File: config.mk
export PLATFORM = asap7
export DESIGN_NAME = wave_rom_arbiter
export DESIGN_NICKNAME = d
export VERILOG_FILES = /design/src/rtl/wave_rom_arbiter_pkg.sv /design/src/rtl/wave_rom_arbiter_rr_pick3.sv /design/src/rtl/wave_rom_arbiter.sv
export SDC_FILE = /design/constraint.sdc
export NUM_CORES = 1
export LEC_CHECK = 0
export BUFFER_PORTS_ARGS = -buffer_cell BUFx3_ASAP7_75t_R
export CAP_MARGIN = 40
export CORE_UTILIZATION = 45
export CORNER = BC
export CTS_CLUSTER_SIZE = 10
export DETAILED_ROUTE_END_ITERATION = 12
export PLACE_DENSITY = 0.76
export SLEW_MARGIN = 10
export SYNTH_ARGS = -nofsm -noshare
export SYNTH_HDL_FRONTEND = slang
export SYNTH_SLANG_ARGS = --single-unit
File: constraint.sdc
# times in ps, capacitances in fF
create_clock -name clk -period 330 [get_ports clk]
set_clock_uncertainty 5 [all_clocks]
set_input_delay 16.5 -clock clk [delete_from_list [all_inputs] [get_ports clk]]
set_output_delay 16.5 -clock clk [all_outputs]
set_load 2 [all_outputs]
File: src/rtl/wave_rom_arbiter_pkg.sv
// Shared constants and types for the waveform ROM arbiter.
// Player indices, default widths and the tag carried alongside each ROM read.
package wave_rom_arbiter_pkg;

   localparam int DEF_ADDR_W      = 10;
   localparam int DEF_DATA_W      = 16;
   localparam int DEF_ROM_LATENCY = 1;
   localparam int N_PLAYERS       = 3;

   localparam logic [1:0] P1 = 2'd0;
   localparam logic [1:0] P2 = 2'd1;
   localparam logic [1:0] P3 = 2'd2;

   typedef struct packed {
      logic       valid;
      logic [1:0] idx;
   } tag_t;

   function automatic logic [N_PLAYERS-1:0] onehot3(input logic [1:0] idx);
      logic [N_PLAYERS-1:0] v;
      v = '0;
      if (idx == P1) v[0] = 1'b1;
      if (idx == P2) v[1] = 1'b1;
      if (idx == P3) v[2] = 1'b1;
      return v;
   endfunction

endpackage

File: src/rtl/wave_rom_arbiter_rr_pick3.sv
// Combinational 3-way round-robin picker: search begins at the player after
// `last`, wrapping, and the first eligible player wins.
module rr_pick3
   import wave_rom_arbiter_pkg::*;
(
   input  logic [2:0] eligible,
   input  logic [1:0] last,
   output logic       grant_valid,
   output logic [1:0] grant_idx
);

   int start;
   int cand;

   always_comb begin
      grant_valid = 1'b0;
      grant_idx   = P1;
      start       = (last >= P3) ? 0 : int'(last) + 1;
      cand        = 0;
      // Walk offsets from farthest to nearest so the nearest eligible wins.
      for (int i = N_PLAYERS - 1; i >= 0; i--) begin
         cand = (start + i) % N_PLAYERS;
         if (eligible[cand]) begin
            grant_valid = 1'b1;
            grant_idx   = 2'(cand);
         end
      end
   end

endmodule

File: src/rtl/wave_rom_arbiter.sv
// Round-robin sharing of one synchronous waveform ROM among three note players;
// each grant carries a tag through the ROM latency so the sample returns to its owner.
module wave_rom_arbiter
   import wave_rom_arbiter_pkg::*;
#(
   parameter int ADDR_W      = DEF_ADDR_W,
   parameter int DATA_W      = DEF_DATA_W,
   parameter int ROM_LATENCY = DEF_ROM_LATENCY
) (
   input  logic              clk,
   input  logic              reset_n,
   input  logic              arb_enable,
   input  logic [2:0]        req,
   input  logic [ADDR_W-1:0] addr_1,
   input  logic [ADDR_W-1:0] addr_2,
   input  logic [ADDR_W-1:0] addr_3,
   output logic              rom_en,
   output logic [ADDR_W-1:0] rom_addr,
   input  logic [DATA_W-1:0] rom_data,
   output logic [DATA_W-1:0] sample,
   output logic [2:0]        ack,
   output logic              protocol_err
);

   logic [2:0]        busy_reg;
   logic [1:0]        last_reg;
   logic              rom_en_reg;
   logic [ADDR_W-1:0] rom_addr_reg;
   logic [DATA_W-1:0] sample_reg;
   logic [2:0]        ack_reg;
   logic              protocol_err_reg;

   logic [2:0]        eligible;
   logic              grant_valid;
   logic [1:0]        grant_idx;
   logic [ADDR_W-1:0] addr_sel;
   logic [2:0]        grant_vec;
   tag_t              tag_out;

   tag_t tag_line_reg [ROM_LATENCY+1];

   assign eligible  = arb_enable ? (req & ~busy_reg) : 3'b000;
   assign grant_vec = grant_valid ? onehot3(grant_idx) : 3'b000;
   assign tag_out   = tag_line_reg[ROM_LATENCY];

   rr_pick3 u_pick (
      .eligible    (eligible),
      .last        (last_reg),
      .grant_valid (grant_valid),
      .grant_idx   (grant_idx)
   );

   always_comb begin
      addr_sel = addr_1;
      case (grant_idx)
         P2:      addr_sel = addr_2;
         P3:      addr_sel = addr_3;
         default: addr_sel = addr_1;
      endcase
   end

   always_ff @(posedge clk or negedge reset_n) begin
      if (!reset_n) begin
         tag_line_reg[0] <= '0;
      end else begin
         tag_line_reg[0] <= '{valid: grant_valid, idx: grant_idx};
      end
   end

   for (genvar gi = 1; gi <= ROM_LATENCY; gi++) begin : g_tag_line
      always_ff @(posedge clk or negedge reset_n) begin
         if (!reset_n) tag_line_reg[gi] <= '0;
         else          tag_line_reg[gi] <= tag_line_reg[gi-1];
      end
   end

   always_ff @(posedge clk or negedge reset_n) begin
      if (!reset_n) begin
         busy_reg         <= '0;
         last_reg         <= P3;
         rom_en_reg       <= 1'b0;
         rom_addr_reg     <= '0;
         sample_reg       <= '0;
         ack_reg          <= '0;
         protocol_err_reg <= 1'b0;
      end else begin
         // busy stays set through the ack cycle, so the next grant is one cycle later.
         busy_reg   <= (busy_reg & ~ack_reg) | grant_vec;
         rom_en_reg <= grant_valid;
         if (grant_valid) begin
            last_reg     <= grant_idx;
            rom_addr_reg <= addr_sel;
         end
         if (tag_out.valid) begin
            sample_reg <= rom_data;
            ack_reg    <= onehot3(tag_out.idx);
         end else begin
            ack_reg    <= '0;
         end
         if (|(busy_reg & ~ack_reg & ~req)) protocol_err_reg <= 1'b1;
      end
   end

   assign rom_en       = rom_en_reg;
   assign rom_addr     = rom_addr_reg;
   assign sample       = sample_reg;
   assign ack          = ack_reg;
   assign protocol_err = protocol_err_reg;

endmodule
==> run metrics, run 1 <==
CTS clk-pin slew, worst paths=~30 ps; post-CTS setup buffer count=0; # DRC=0; total core area=between 70 and 80 um^2; Critical Path Fanout Max=15; share of cells above drive strength 1=0.474; Crit. End Element=flop; Max Slew Vio Count=0; WL/cell=1.62 um; later-pin clock latency in the skew report=41 ps; RePlAce Congestion=0.501; GR Overflow Total=0; post-synthesis cell type count=23; RSZ-0062 raised after global routing=no; Via Count=around 2.8k; TritonCTS Buffers=5; setup TNS=0 ps; number of port buffers=82; Max-Slew Margin vs Limit=0.579; Synth warnings=1; CP arrival=272 ps; Synth Register Bits=slightly above 40; amount of wire on M4 after detailed routing=89 um; M2 wire length=~260 um; register area share after synthesis=0.467; # IOs=83; Levels on crit path=6; detailed placer's ending HPWL=522 um; Crit-path slowest cell=DFFASRHQNx1; top cells by area, synth=DFFASRHQNx1 (47%), AND2x2 (7.6%), INVx1 (7.0%); Lkg Pwr=between 0.02 and 0.025 uW; final wirelength=758 um; area leader, netlist=DFFASRHQNx1; Worst setup SP type=flop; critical path required time=~350 ps; remaining antenna violation count=0; fill count=approximately 400; final hold vios=0; worst hold path class=in2reg; Post-Layout Cell Count=469; die extent in x=10.6 um; top cell family by delay on the critical path=compound AO/OA/AOI/OAI gates; CTS tree=done; Final Cycle Share=0.757; post-synthesis average cell area=~0.14 um^2; CTS H-tree depth=2; fmax=4.00 GHz; hold path depth=4; Initial Util=0.466; first-pass GRT wire length=1.23 mm; DP Cell Count=402; Layout Nets=458; outcome=finished, final reports clean; Worst Path Buf+Inv=2; largest net degree at the start of global routing=41; end-of-flow core utilization=0.670; slew at the pin closest to its max-slew limit=135 ps; Worst VDD drop=around 0.0041 V; Clock Root Buffer=BUFx2; CP peak stage delay=57 ps; P&R area growth vs syn=43.7%; all-layer global routing usage=0.0847; max reg flops=16; TritonRoute pass-1 iters=4; DRT iter0 DRCs=68; Bufs on Longest Clock Path=2; final setup violation count=0; post-synth top area share=0.467; PwrDens=18,400 nW/um^2; vias in the first global route=2,679; cells after synthesis=230; Min Clock Period, post-route=~250 ps; std cell rows=31; maxcap violations=0; routed vias/inst=5.88; Die H=10.6 um; Critical Path, Cell by Cell=AND3x1 -> AOI211x1 -> BUFx3 -> AO221x1 -> OA31x2 -> BUFx2; routed wl M3=about 360 um; Crit Path Category=reg2reg; mapped cell area=between 30 and 40 um^2; Reg2Reg Depth=6; clk sinks=between 40 and 50; die area=112 um^2; n_diodes=0
[metrics by stage]
step / power [uW] / setup WS, ps / area, um^2 / hold WS (ps)
CTS: 878 / 83.7 / 47.7 / 0.127
finish: 878 / 80.1 / 47.8 / 2.98
global route: 909 / 72.5 / 47.8 / 0.715
floorplan: 623 / 147 / 35.0 / -14.3
detailed placement: 751 / 103 / 42.9 / 24.8
global placement: 747 / 106 / 42.9 / 24.6
[cells by family after synthesis]
family / count (synthesis) / synth area share
and+or+nand+nor: 61 / 0.161
AOI/OAI and AO/OA: 60 / 0.263
other: 1 / 0.00131
DFF: 41 / 0.467
buffers and inverters: 67 / 0.108
[Yosys cell counts]
| library cell | count |
|---|---|
| OAI21x1 | 2 |
| OA33x2 | 1 |
| AND3x1 | 17 |
| AOI221x1 | 9 |
| AND2x2 | 29 |
| AOI21x1 | 2 |
| AND4x1 | 1 |
| BUFx3 | 2 |
| BUFx6f | 3 |
| AO21x1 | 21 |
| DFFASRHQNx1 | 41 |
| AO211x2 | 1 |
| OR3x1 | 2 |
| AO221x1 | 10 |
| OA211x2 | 1 |
| OAI22x1 | 1 |
| BUFx2 | 9 |
| INVx1 | 53 |
| TIEHIx1 | 1 |
| AOI211x1 | 1 |
| OA31x2 | 10 |
| NAND2x1 | 12 |
| AOI22x1 | 1 |
[where the power goes]
part	internal, uW	total (uW)	switching (uW)	leakage [uW]
combinational	254	462	208	0.0182
sequential	275	321	46.5	0.00474
clock	28.9	94.3	65.3	0.000391
total	558	878	320	0.0233
[worst reg2reg max path, stage delays in order (launching register included)]
cell	delay [ps]
DFFASRHQNx1	57
AND3x1	33
AOI211x1	47
BUFx3	36
AO221x1	27
OA31x2	19
BUFx2	12
[worst paths after layout]
kind	from	end	slack (ps)
max reg2reg	busy_reg[0]	rom_addr[9]	80
max in group asynchronous	reset_n	ack[2]	251
min reg2reg	tag_line_reg[3]	tag_line_reg[0]	27
min in group asynchronous	reset_n	last_reg[1]	5
min	rom_data[2]	sample[2]	3
max	busy_reg[0]	rom_addr[9]	80
[cells in the final DEF, fill, tap and decap left out, drive strengths merged]
cell type  instances
BUF              149
INV               55
DFFASRHQN         41
TIEHI             41
AND2              29
AO21              21
AND3              17
NAND2             12
AO221             10
OA31              10
AOI221             9
OAI21              2
OR3                2
AOI21              2
AND4               1
AOI22              1
OA211              1
AOI211             1
OAI22              1
OA33               1
AO211              1
[final cells by class]
| type | instances | area (um^2) | share of cell area |
|---|---|---|---|
| tap | 62 | 1.81 | 0.0378 |
| sequential | 41 | 15.5 | 0.325 |
| multi-input combinational | 121 | 14.1 | 0.295 |
| inverter | 53 | 2.32 | 0.0485 |
| clock buffer | 6 | 0.437 | 0.00915 |
| timing repair buffer | 143 | 11.6 | 0.244 |
| clock inverter | 2 | 0.175 | 0.00366 |
| tie | 41 | 1.79 | 0.0375 |
[per-layer routing]
metal / vias to the layer above / part of all wire / track usage
M1: 1069 / - / -
M7: - / 0 / 0
M3: 175 / 0.48 / 0.170
M6: 0 / 0 / 0
M5: 0 / 0.055 / 0.0317
M4: 43 / 0.12 / 0.0341
M2: 1473 / 0.35 / 0.180
[timing repair]
item,4_1_cts,5_1_grt
resized for setup,0,0
hold buffers,58,1
hold endpoints to repair,68,1
No activity file was read; power rests on OpenSTA's default activity.
==> run 2, diff against run 1 <==
--- a/config.mk
+++ b/config.mk
@@ -11,7 +11,7 @@
 export CORNER = BC
 export CTS_CLUSTER_SIZE = 10
 export DETAILED_ROUTE_END_ITERATION = 12
-export PLACE_DENSITY = 0.76
+export PLACE_DENSITY = 0.79
 export SLEW_MARGIN = 10
 export SYNTH_ARGS = -nofsm -noshare
 export SYNTH_HDL_FRONTEND = slang
==> constraint.sdc (replaced) <==
# times in ps, capacitances in fF
create_clock -name clk -period 210 [get_ports clk]
set_clock_uncertainty 5 [all_clocks]
set_input_delay 10.5 -clock clk [delete_from_list [all_inputs] [get_ports clk]]
set_output_delay 10.5 -clock clk [all_outputs]
set_load 2 [all_outputs]
==> run metrics, run 2 (same netlist as run 1, synthesis figures left out) <==
later-pin clock latency in the skew report=41 ps (about the same); final hold vios=0 (unchanged); CTS H-tree depth=2 (unchanged); hold path depth=5 (+1); Layout Nets=499 (+9.0%); Final Cycle Share=0.960 (+0.202); Via Count=2,913 (+5.5%); fmax=4.96 GHz (+24%); # resized after CTS=0 (unchanged); Worst Path Buf+Inv=0 (-2); routed wl M3=411 um (+14%); Initial Util=0.466 (unchanged); Max-Slew Margin vs Limit=0.572 (-0.00736); Bufs on Longest Clock Path=2 (unchanged); n_diodes=0 (unchanged); R2R Path Start=busy_reg[2]; maxcap violations=0 (unchanged); Worst VDD drop=0.00643 V (+59%); PwrDens=28,300 nW/um^2 (+54%); first-pass GRT wire length=1.33 mm (+8.7%); Critical Path, Cell by Cell=AND2x2 -> OA211x2 -> AOI221x1 -> OA31x2; Crit-path slowest cell=DFFASRHQNx1; fill count=356 (-8.5%); Min Clock Period, post-route=202 ps (-48.4 ps); number of port buffers=82 (unchanged); Crit Path Category=reg2reg; vias in the first global route=2,976 (+11%); HP Start=addr_1[6]; r2r setup slk=8 ps (-72 ps); all-layer global routing usage=0.0910 (+0.00627); Die H=10.6 um (unchanged); top cell family by delay on the critical path=compound AO/OA/AOI/OAI gates; P&R area growth vs syn=53.6%; Levels on crit path=4 (-2); CTS clk-pin slew, worst paths=31 ps (about the same); Lkg Pwr=0.0251 uW (+7.9%); end-of-flow core utilization=0.716 (+0.0461); CTS tree=done; final wirelength=801 um (+5.7%); final instance area=51.1 um^2 (+6.9%); WL/cell=1.57 um (-2.8%); Fin Hold WS=0.626 ps (-2.35 ps); Reg2Reg Depth=4 (-2); most frequent cells in the layout=BUFx2 (102), BUFx3 (87), INVx1 (53), DFFASRHQNx1 (41), TIEHIx1 (41); worst hold path class=in2reg; Power Total=1440 uW (+65%); Clock Root Buffer=BUFx2; share of cells above drive strength 1=0.522 (+0.0481); setup TNS=0 ps (unchanged); clk sinks=41 (unchanged); total core area=71.4 um^2 (unchanged); CP peak stage delay=53 ps (-3 ps); GR Overflow Total=0 (unchanged); outcome=finished, final reports clean; RSZ-0062 raised after global routing=no; slew at the pin closest to its max-slew limit=137 ps (+2.35 ps); routed vias/inst=5.71 (-2.9%); Max Slew Vio Count=0 (unchanged); TritonCTS Buffers=5 (unchanged); most common cell after layout, fill and taps aside=BUFx2; largest net degree at the start of global routing=41 (unchanged); die extent in x=10.6 um (unchanged); remaining antenna violation count=0 (unchanged); final setup violation count=0 (unchanged); critical path required time=233 ps (-119 ps); M2 wire length=265 um (+0.38%); Worst setup SP type=flop; TritonRoute pass-1 iters=4 (unchanged); # DRC=0 (unchanged); max reg flops=16 (unchanged); amount of wire on M4 after detailed routing=89 um (unchanged); # IOs=83 (unchanged); RePlAce Congestion=0.497 (-0.90%); hold worst-path end=rom_addr[6]; die area=112 um^2 (unchanged); std cell rows=31 (unchanged); Critical Path Fanout Max=21 (+6); detailed placer's ending HPWL=512 um (-1.9%); DRT iter0 DRCs=62 (-8.8%); CP arrival=225 ps (-47 ps); dpl cell area=43.1 um^2 (+0.41%); r2r endpoint=rom_addr[5]; Crit. End Element=flop
[run 2: final cells by class]
class	instances	area, um^2	area share
inverter	53	2.32	0.0454
timing repair buffer	184	14.7	0.287
multi-input combinational	121	14.1	0.276
clock inverter	3	0.510	0.00998
tap	62	1.81	0.0354
sequential	41	15.5	0.304
clock buffer	5	0.365	0.00713
tie	41	1.79	0.0351
[run 2: worst max-delay path by stage]
stage | from | endpoint | slack, ps
floorplan | busy_reg[1] | rom_addr[1] | 27
global placement | busy_reg[0] | rom_addr[5] | 16
detailed placement | busy_reg[0] | rom_addr[9] | 12
CTS | busy_reg[0] | rom_addr[9] | 7
global route | busy_reg[2] | rom_addr[5] | 4
finish | busy_reg[2] | rom_addr[5] | 8
[run 2: where the power goes]
part / switching, uW / leakage [uW] / total [uW] / internal (uW)
Clock: 113 / 0.000458 / 158 / 45.4
Combinational: 354 / 0.0199 / 794 / 440
Sequential: 60.2 / 0.00474 / 492 / 432
Total: 527 / 0.0251 / 1440 / 918
[run 2: worst reg2reg max path: stages, from the launching register on]
cell	delay [ps]
DFFASRHQNx1	53
AND2x2	25
OA211x2	52
AOI221x1	28
OA31x2	27
[run 2: per-stage QoR]
stage	worst slack, ps	cells
6_report	8.49	510
5_1_grt	4.21	510
4_1_cts	6.92	509
3_5_place_dp	12.5	404
3_3_place_gp	15.6	404
2_1_floorplan	26.6	270
[run 2: repair_timing]
item                                    in CTS  in global routing
hold buffers                                97                  0
setup buffers                                0                  1
hold endpoints to repair                    68                  0
endpoints found under the setup margin       0                  9
[run 2: per-layer routing]
layer / part of all wire / GRT usage
M2: 0.33 / 0.186
M6: 0 / 0
M7: 0 / 0
M5: 0.044 / 0.0234
M4: 0.11 / 0.0316
M3: 0.51 / 0.201
==> run 3, diff against run 2 <==
--- a/config.mk
+++ b/config.mk
@@ -11,7 +11,7 @@
 export CORNER = BC
 export CTS_CLUSTER_SIZE = 10
 export DETAILED_ROUTE_END_ITERATION = 12
-export PLACE_DENSITY = 0.79
+export PLACE_DENSITY_LB_ADDON = 0.05
 export SLEW_MARGIN = 10
 export SYNTH_ARGS = -nofsm -noshare
 export SYNTH_HDL_FRONTEND = slang
==> run metrics, run 3 (same netlist as run 1, synthesis figures left out) <==
outcome=finished, final reports clean; all-layer global routing usage=0.0825 (-0.00851); fill count=400 (+12%); first-pass GRT wire length=1.21 mm (-9.0%); RePlAce Congestion=0.499 (+0.40%); worst hold path class=in2reg; vias in the first global route=2,875 (-3.4%); Crit Path Category=reg2reg; Via Count=2,855 (-2.0%); TritonCTS Buffers=5 (unchanged); amount of wire on M4 after detailed routing=83 um (-6.7%); Worst VDD drop=0.00718 V (+12%); share of cells above drive strength 1=0.516 (-0.00648); Clock Root Buffer=BUFx2; top cell family by delay on the critical path=flip-flops; routed wl M3=369 um (-10%); number of port buffers=82 (unchanged); r2r setup slk=7 ps (-2 ps); Max Slew Vio Count=0 (unchanged); Critical Path, Cell by Cell=AND3x1 -> BUFx3 -> AND2x2 -> AO221x1 -> OA31x2 -> BUFx2; CTS tree=done; Worst setup SP type=flop; CP peak stage delay=57 ps (+3 ps); Bufs on Longest Clock Path=2 (unchanged); Lkg Pwr=0.0252 uW (+0.15%); die area=112 um^2 (unchanged); Crit-path slowest cell=DFFASRHQNx1; n_diodes=0 (unchanged); Top Layer Used=M5; Max-Slew Margin vs Limit=0.574 (+0.00201); CTS clk-pin slew, worst paths=33 ps (+2 ps); # DRC=0 (unchanged); std cell rows=31 (unchanged); most common cell after layout, fill and taps aside=BUFx2; final hold vios=0 (unchanged); routed vias/inst=5.66 (-0.82%); clk sinks=41 (unchanged); Power Total=1480 uW (+2.4%); final setup violation count=0 (unchanged); CTS H-tree depth=2 (unchanged); TritonRoute pass-1 iters=2 (-2); largest net degree at the start of global routing=41 (unchanged); remaining antenna violation count=0 (unchanged); GR Overflow Total=0 (unchanged); M2 wire length=266 um (+0.38%); Initial Util=0.466 (unchanged); detailed placer's ending HPWL=488 um (-4.8%); final wirelength=759 um (-5.2%); fmax=4.92 GHz (-0.86%); maxcap violations=0 (unchanged); # IOs=83 (unchanged); DRT iter0 DRCs=71 (+15%); Min Clock Period, post-route=203 ps (+1.75 ps); Critical Path Fanout Max=20 (-4.8%); total core area=71.4 um^2 (unchanged); most frequent cells in the layout=BUFx2 (94), BUFx3 (87), INVx1 (53), DFFASRHQNx1 (41), TIEHIx1 (41); later-pin clock latency in the skew report=42 ps (about the same); Crit. End Element=flop; Layout Nets=493 (-1.2%); RSZ-0062 raised after global routing=no; setup TNS=0 ps (unchanged); slew at the pin closest to its max-slew limit=136 ps (-0.644 ps); critical path required time=234 ps (about the same); Die H=10.6 um (unchanged); PwrDens=29,100 nW/um^2 (+3.1%); max reg flops=16 (unchanged); die extent in x=10.6 um (unchanged); Worst Path Buf+Inv=2 (+2); CP arrival=227 ps (+2 ps); Final Cycle Share=0.968 (+0.00832); P&R area growth vs syn=52.6%; WL/cell=1.51 um (-4.1%)
==> run 3: changes by cell type in the layout (fill, tap and decap cells not counted) <==
cell and delta:
BUFx2 -8, BUFx4f +1, OA211x2 +1
==> run 3: final timing paths <==
check                           startpoint         endpoint  cells past startpoint
min reg2reg                tag_line_reg[4]  tag_line_reg[1]                      1
max in group asynchronous          reset_n       sample[13]                      6
max reg2reg                    busy_reg[1]      rom_addr[5]                      6
min                              addr_1[9]      rom_addr[9]                      5
max                            busy_reg[1]      rom_addr[5]                      6
min in group asynchronous          reset_n      last_reg[1]                      6
==> run 3: per-layer routing <==
metal / track usage / vias to the layer above
M1: - / 1142
M3: 0.172 / 173
M4: 0.0312 / 43
M2: 0.171 / 1497
M5: 0.0287 / 0
M7: 0 / -
M6: 0 / 0
==> run 3: metrics by stage <==
stage	instance area, um^2	util	instances	worst slack [ps]	hold slack (ps)
after floorplan	35.0	-	270	26.6	-20.3
after detailed placement	43.2	0.605	405	20.7	18.9
after global placement	43.2	0.605	405	21.3	18.6
after global routing	50.8	0.711	504	0.447	0.184
final	50.8	0.711	504	6.74	0.786
after CTS	50.5	0.708	502	3.14	0.141
==> run 3: worst register-to-register path, delay by kind of cell (launching register included) <==
family / cells / stage delay, ps
AO/OA/AOI/OAI: 2 / 38
buffers and inverters: 2 / 42
flip-flops: 1 / 57
AND/OR/NAND/NOR: 2 / 47
==> run 3: layout make-up <==
type | count | area [um^2] | share of cell area
inverter | 53 | 2.32 | 0.0457
tie | 41 | 1.79 | 0.0353
tap | 62 | 1.81 | 0.0356
timing repair buffer | 177 | 14.2 | 0.280
clock buffer | 5 | 0.365 | 0.00718
clock inverter | 3 | 0.510 | 0.0101
multi-input combinational | 122 | 14.2 | 0.280
sequential | 41 | 15.5 | 0.306
==> run 3: what timing repair did <==
item,4_1_cts,5_1_grt
resized for setup,0,1
endpoints found under the setup margin,0,7
endpoints found under the hold margin,68,0
setup buffers,0,1
hold buffers,89,0
==> run 3: where the power goes <==
group	internal, uW	switching, uW	total (uW)
Sequential	432	60.4	492
Clock	45.6	115	161
Combinational	466	360	826
Total	943	536	1480
